==> src/rtl/shift_seq_pkg.sv <==
// Shared types and shifter control codes for the shift sequencer.
package shift_seq_pkg;

  typedef enum logic [2:0] {
    ST_IDLE,
    ST_LDC,
    ST_LDD,
    ST_SHIFT,
    ST_FIN
  } state_t;

  typedef enum logic [1:0] {
    OP_ROL = 2'b00,
    OP_RCL = 2'b01,
    OP_ROR = 2'b10,
    OP_RCR = 2'b11
  } op_t;

  // {sh_s, sh_m} codes understood by the attached shifter
  localparam logic [2:0] CODE_HOLD = 3'b000;
  localparam logic [2:0] CODE_ROL  = 3'b010;
  localparam logic [2:0] CODE_RCL  = 3'b011;
  localparam logic [2:0] CODE_ROR  = 3'b100;
  localparam logic [2:0] CODE_RCR  = 3'b101;
  localparam logic [2:0] CODE_LDC  = 3'b110;
  localparam logic [2:0] CODE_LDD  = 3'b111;

  function automatic logic [2:0] shift_code(input op_t op);
    return {op[1], ~op[1], op[0]};
  endfunction

endpackage

==> src/rtl/shift_seq_ctrl.sv <==
// Sequences an external shifter: load c0, load data, step count times, capture.
//   state | meaning
//   IDLE  | shifter held, waiting for start
//   LDC   | load shifter c0 from latched cin
//   LDD   | load shifter data from latched operand
//   SHIFT | one rotate step per cycle until the counter reaches 1
//   FIN   | capture shifter data and flags, pulse done
module shift_seq_ctrl
  import shift_seq_pkg::*;
#(
  parameter int WIDTH = 16,
  parameter int CNTW  = 5
) (
  input  logic             clk,
  input  logic             rst,
  input  logic             start,
  input  logic [1:0]       op,
  input  logic [CNTW-1:0]  count,
  input  logic [WIDTH-1:0] operand,
  input  logic             cin,
  output logic [1:0]       sh_s,
  output logic             sh_m,
  output logic [WIDTH-1:0] sh_d,
  input  logic [WIDTH-1:0] sh_q,
  input  logic [15:0]      sh_flag,
  output logic             busy,
  output logic             done,
  output logic [WIDTH-1:0] result,
  output logic [15:0]      flag_out
);

  localparam logic [CNTW-1:0] CNT_ONE = CNTW'(1);

  state_t           state;
  op_t              op_q;
  logic [CNTW-1:0]  cnt;
  logic [WIDTH-1:0] operand_q;
  logic             cin_q;
  logic [2:0]       code;

  always_comb begin
    code = CODE_HOLD;
    sh_d = '0;
    case (state)
      ST_LDC: begin
        code = CODE_LDC;
        sh_d = {{(WIDTH-1){1'b0}}, cin_q};
      end
      ST_LDD: begin
        code = CODE_LDD;
        sh_d = operand_q;
      end
      ST_SHIFT: code = shift_code(op_q);
      default:  code = CODE_HOLD;
    endcase
  end

  assign sh_s = code[2:1];
  assign sh_m = code[0];

  always_ff @(posedge clk or posedge rst) begin
    if (rst) begin
      state     <= ST_IDLE;
      op_q      <= OP_ROL;
      cnt       <= '0;
      operand_q <= '0;
      cin_q     <= 1'b0;
      busy      <= 1'b0;
      done      <= 1'b0;
      result    <= '0;
      flag_out  <= '0;
    end else begin
      done <= 1'b0;
      case (state)
        ST_IDLE: begin
          if (start) begin
            op_q      <= op_t'(op);
            cnt       <= count;
            operand_q <= operand;
            cin_q     <= cin;
            busy      <= 1'b1;
            state     <= ST_LDC;
          end
        end
        ST_LDC: state <= ST_LDD;
        ST_LDD: state <= (cnt != '0) ? ST_SHIFT : ST_FIN;
        ST_SHIFT: begin
          cnt <= cnt - CNT_ONE;
          if (cnt == CNT_ONE) state <= ST_FIN;
        end
        ST_FIN: begin
          result   <= sh_q;
          flag_out <= sh_flag;
          done     <= 1'b1;
          busy     <= 1'b0;
          state    <= ST_IDLE;
        end
        default: state <= ST_IDLE;
      endcase
    end
  end

endmodule

==> config.mk <==
export PLATFORM = asap7
export DESIGN_NAME = shift_seq_ctrl
export DESIGN_NICKNAME = d
export VERILOG_FILES = /design/src/rtl/shift_seq_pkg.sv /design/src/rtl/shift_seq_ctrl.sv
export SDC_FILE = /design/constraint.sdc
export NUM_CORES = 1
export LEC_CHECK = 0
export ABC_AREA = 1
export ABC_CLOCK_PERIOD_IN_PS = 570
export BUFFER_PORTS_ARGS = -buffer_cell BUFx4_ASAP7_75t_R
export CAP_MARGIN = 15
export CORE_ASPECT_RATIO = 0.8
export CORE_UTILIZATION = 53
export CORNER = TC
export CTS_CLUSTER_DIAMETER = 40
export DETAILED_ROUTE_END_ITERATION = 10
export PLACE_DENSITY = 0.82
export SKIP_LAST_GASP = 1
export SYNTH_ARGS = -nofsm -noshare
export SYNTH_HDL_FRONTEND = slang
export SYNTH_SLANG_ARGS = --single-unit
==> constraint.sdc <==
# times in ps, capacitances in fF
create_clock -name clk -period 570 [get_ports clk]
set_clock_uncertainty 5 [all_clocks]
set_input_delay 142.5 -clock clk [delete_from_list [all_inputs] [get_ports clk]]
set_output_delay 142.5 -clock clk [all_outputs]
set_load 0.5 [all_outputs]
After elaboration in Yosys (flattened, before gate mapping)
Cells that the tools add are included.
{ "classes": {"n_addsub": 1, "eq_ne": 7, "bitwise": 1, "n_reduce_logical": 8, "n_mux": 11} }
{ "ops": {"columns": ["op", "count"], "rows": [
  ["$pmux W16 S2", 1],
  ["$pmux W3 S4", 1],
  ["$pmux W5 S2", 1],
  ["$mux W3", 3],
  ["$pmux W3 S3", 1],
  ["$reduce_and A2 Y1", 4],
  ["$eq A3 B2 Y1 const B", 2],
  ["$eq A5 B1 Y1 const B", 1],
  ["$mux W5", 1],
  ["$reduce_bool A5 Y1", 1],
  ["$sub A5 B1 Y5 const B", 1],
  ["$ne A2 B2 Y1 const B", 2],
  ["$reduce_bool A2 Y1", 2],
  ["$eq A3 B1 Y1 const B", 1],
  ["$eq A3 B3 Y1 const B", 1],
  ["$logic_not A3 Y1", 1],
  ["$mux W1", 2],
  ["$pmux W1 S2", 1],
  ["$not A1 Y1", 1]
]} }
{ "word_totals": {"inputBits": 59, "regBits": 61, "output_inout_bits": 53, "word_cells": 37} }

Logic depth before layout (Yosys ltp)
{ "logic_depth": {"ltp_word": 3, "mapped_depth": 7, "mapped_depth_nobuf": 5} }

Least setup slack after synthesis
Ideal clock, no wire load.
{ "synth_timing": {"path_kind": "register -> output", "start": "register state[2]", "end": "output sh_d[10]", "path_stages_with_launch": 8, "arrival_ps": 204.8, "slack_ps": 217.7, "n_path_buf": 2, "required_time_ps": 422.5, "path_cell_list": "DFFASRHQNx1 -> BUFx6f -> INVx3 -> NOR2x1 -> AND2x4 -> INVx3 -> BUFx12f -> NOR2x2"} }
{ "synth_between": {"elab_chain_cells": 2, "elab_cells_between_ends": 3, "cone_classes": "eq/ne (2); mux (1)"} }
{ "synth_lines": {"columns": ["item", "line_no", "source"], "rows": [
  ["from (decl)", "shift_seq_ctrl.sv:34", "state_t state;"],
  ["from (signal assigned)", "shift_seq_ctrl.sv:86", "ST_LDD: state <= (cnt != '0) ? ST_SHIFT : ST_FIN;"],
  ["$eq A3 B2 Y1 / $eq A3 B1 Y1 (equally long branches)", "shift_seq_ctrl.sv:44", "case (state)"],
  ["$pmux W16 S2 *", "shift_seq_ctrl.sv:44", null],
  ["to (decl)", "shift_seq_ctrl.sv:23", "output logic [WIDTH-1:0] sh_d,"]
]} }
Mark *: on every way between the ends. The rest lies on a longest branch, timed or not.

Worst setup path after layout
{ "layout_timing": {"start": "register state[2]", "end": "output sh_d[3]"} }
Same word-level chain as after synthesis.

==> flow_metrics.env <==
export IMPL_final_design_area_no_fill_sq_um=60.6
export IMPL_power_per_cell_area_nw_per_um2=11700
export IMPL_m3_length_microns=390
export IMPL_crit_fanout=15
export IMPL_clkLatencyLatePin_ps=62
export IMPL_placement_setup_worst_slack_ps=142
export IMPL_grt_first_pass_wirelength_mm=1.39
export IMPL_critPathSlowestCell="DFFASRHQNx1_ASAP7_75t_R"
export IMPL_postCtsSetupRepairBufs=0
export IMPL_total_m4_wirelength_after_detailed_routing_microns=132
export IMPL_floorplan_initialDensity_pct=54.9
export IMPL_ys_types=28
export IMPL_power_total_mw=0.712
export IMPL_yosysWarnings=1
export IMPL_setup_repair_after_global_routing_missed_its_margin="no"
export IMPL_power_ir_vdd_worst_mv=4.07
export IMPL_post_cts_hold_buffer_count=0
export IMPL_critical_path_max_stage_delay_ps=115
export IMPL_placeableCoreArea_sq_um=84.4
export IMPL_ant_nets=0
export IMPL_cts_buffer_depth=2
export IMPL_route_final_wire_length_microns=858
export IMPL_n_fill_cell=452
export IMPL_num_vias=3155
export IMPL_std_cell_rows=30
export IMPL_ys_seq_area_share_pct=49.9
export IMPL_grt_total_usage_pct=8.44
export IMPL_worst_endpoint_required_ps=423
export IMPL_syn_to_final_growth_pct=30.9
export IMPL_worst_slew_pin_transition_ps=261
export IMPL_height_of_the_die_microns=10.4
export IMPL_synthDominantAreaCellType="DFFASRHQNx1_ASAP7_75t_R"
export IMPL_tritoncts="done"
export IMPL_critPathArrivalTime_ps=353
export IMPL_vias_per_cell=5.89
export IMPL_io_pins=112
export IMPL_drc=0
export IMPL_tritoncts_num_buffers=9
export IMPL_totalNegativeSetupSlack_ps=0
export IMPL_cp_cell_sequence="INVx3 -> NOR2x1 -> AND2x4 -> INVx3 -> NOR2x1 -> BUFx4"
export IMPL_final_hold_viol_count=0
export IMPL_avgSynthCellArea_sq_um=0.151
export IMPL_die_w_microns=12.5
export IMPL_synth_area_top_cells="DFFASRHQNx1_ASAP7_75t_R 50%, NOR2x1_ASAP7_75t_R 12%, AO21x1_ASAP7_75t_R 6.6%"
export IMPL_cts_htree_levels=3
export IMPL_period_minus_slack_ps=500
export IMPL_place_detailed_hpwl_microns=659
export IMPL_insertedDiodeCount=0
export IMPL_finish_net_count=532
export IMPL_gr_total_overflow=0
export IMPL_routed_wire_length_per_instance_microns=1.60
export IMPL_dpl_cell_count=522
export IMPL_setup_violations=0
export IMPL_first_global_vias=2950
export IMPL_run_status="finished clean"
export IMPL_power_static_leakage_nw=41.5
export IMPL_m2_length_microns=277
export IMPL_slew_limit_headroom_pct=18.5
export IMPL_clock_root_buffer="BUFx2_ASAP7_75t_R"
export IMPL_io_buffer_count=111
export IMPL_critPathTopFamily="flip-flops"
export IMPL_post_cts_resized=0
export IMPL_grt_start_max_net_pins=62
export IMPL_capturing_element_type_of_the_critical_path="output pin"
export IMPL_maxUsedRoutingLayer="M5"
export IMPL_maxSlewViolCount=0
export IMPL_drt_first_iter_violations=122
export IMPL_cap_viol_max_count=0
export IMPL_final_cell_count_without_fillers=536
export IMPL_post_route_hold_slack_ps=57.9
export IMPL_hp_class="register to register"
export IMPL_post_dp_cell_area_sq_um=59.4
export IMPL_cp_buffers_inverters=3
export IMPL_netlist_area_leader_share_pct=49.9
export IMPL_syn_area_sq_um=46.3
export IMPL_max_freq_mhz=2000
export IMPL_critical_path_startpoint_type="register"
export IMPL_cells_after_synthesis=307
export IMPL_firstDrtPassIters=2
export IMPL_setup_slack_ps=69.8
export IMPL_ys_ff_latch=61
export IMPL_final_wtd_congestion=0.528
export IMPL_layout_drive_gt1_share_pct=38.0
export IMPL_fin_crit_sh_pct=87.8
export IMPL_total_number_of_clock_tree_sinks=61
export IMPL_crit_type="register to output pin"
export IMPL_die_area_sq_um=129
export IMPL_final_util_pct=71.8
export IMPL_cts_clk_slew_worst_paths_ps=31
[worst paths after layout]
kind / from / endpoint / slack [ps] / cells past startpoint
worst max register to register: state[2] / result[15] / 196 / 4
worst min register to register: cnt[4] / cnt[4] / 58 / 1
worst min-delay path: cnt[4] / cnt[4] / 58 / 1
worst max-delay path: state[2] / sh_d[3] / 70 / 6
max in group asynchronous: rst / operand_q[13] / 366 / 2
min in group asynchronous: rst / flag_out[10] / 143 / 2
[registers in the layout (all words and copies together) (netlist names)]
signal / count
busy: 1
flag_out: 16
cin_q: 1
op_q: 2
done: 1
operand_q: 16
cnt: 5
state: 3
result: 16
[layout make-up]
cell class / instances / area [sq um] / share of cell area, %
clock buffers: 11 / 1.01 / 1.66
clock inverters: 3 / 0.262 / 0.433
inverters: 49 / 2.22 / 3.66
multi-input cells: 179 / 18.2 / 30.0
flip-flops and latches: 61 / 23.1 / 38.1
well taps: 60 / 1.75 / 2.89
tie cells: 61 / 2.67 / 4.40
repair buffers: 112 / 11.4 / 18.8
[cells in the mapped netlist]
cell / instances
BUFx2_ASAP7_75t_R: 4
OR2x2_ASAP7_75t_R: 2
AO21x2_ASAP7_75t_R: 21
NAND3x2_ASAP7_75t_R: 1
NOR3x1_ASAP7_75t_R: 2
AND3x1_ASAP7_75t_R: 1
AND2x4_ASAP7_75t_R: 1
NOR2x1_ASAP7_75t_R: 62
TIEHIx1_ASAP7_75t_R: 1
BUFx4f_ASAP7_75t_R: 2
INVx1_ASAP7_75t_R: 47
OAI21x1_ASAP7_75t_R: 6
NOR2x2_ASAP7_75t_R: 13
NAND2x1_ASAP7_75t_R: 9
AOI21x1_ASAP7_75t_R: 8
AND2x2_ASAP7_75t_R: 6
BUFx6f_ASAP7_75t_R: 4
NAND3x1_ASAP7_75t_R: 3
OA21x2_ASAP7_75t_R: 1
INVx3_ASAP7_75t_R: 2
NAND2x2_ASAP7_75t_R: 4
DFFASRHQNx1_ASAP7_75t_R: 61
OA211x2_ASAP7_75t_R: 2
AO21x1_ASAP7_75t_R: 35
BUFx3_ASAP7_75t_R: 1
AO22x1_ASAP7_75t_R: 1
BUFx12f_ASAP7_75t_R: 6
XOR2x2_ASAP7_75t_R: 1
[logic make-up (layout without fill, tap and decap cells)]
logic type      after synthesis  count (layout)  synth area share, %
other cells                   1              61               0.0944
xor+xnor                      1               1                0.346
buf+inv                      66             175                 10.7
simple gates                104             104                 23.1
flops                        61              61                 49.9
compound gates               74              74                 15.8
[routing by layer]
metal | vias up | track usage [%]
M3 | 211 | 15.4
M7 | - | 0
M5 | 0 | 3.74
M2 | 1663 | 18.7
M6 | 0 | 0
M4 | 72 | 4.13
M1 | 1209 | -
[cell usage in the layout, fill, tap and decap left out, types with 2 or more instances in the layout]
master                   synthesis  final
NOR2x1_ASAP7_75t_R              62     62
NOR3x1_ASAP7_75t_R               2      2
NAND2x1_ASAP7_75t_R              9      9
OA211x2_ASAP7_75t_R              2      2
AND2x2_ASAP7_75t_R               6      6
INVx3_ASAP7_75t_R                2      2
NAND2x2_ASAP7_75t_R              4      4
AO21x1_ASAP7_75t_R              35     35
OR2x2_ASAP7_75t_R                2      2
AO21x2_ASAP7_75t_R              21     21
INVx1_ASAP7_75t_R               47     46
OAI21x1_ASAP7_75t_R              6      6
AOI21x1_ASAP7_75t_R              8      8
TIEHIx1_ASAP7_75t_R              1     61
BUFx2_ASAP7_75t_R                4      9
BUFx4_ASAP7_75t_R                0    111
NAND3x1_ASAP7_75t_R              3      3
BUFx8_ASAP7_75t_R                0      2
DFFASRHQNx1_ASAP7_75t_R         61     61
INVx4_ASAP7_75t_R                0      3
NOR2x2_ASAP7_75t_R              13     13
[where the power goes]
| part | switching [mW] | internal, mW | leakage [nW] | total, mW |
|---|---|---|---|---|
| logic | 0.147 | 0.206 | 29.5 | 0.353 |
| registers | 0.0660 | 0.217 | 10.6 | 0.283 |
| clock network | 0.0457 | 0.0299 | 1.40 | 0.0757 |
| total | 0.259 | 0.453 | 41.5 | 0.712 |
Power figures use the tool's default switching activity.
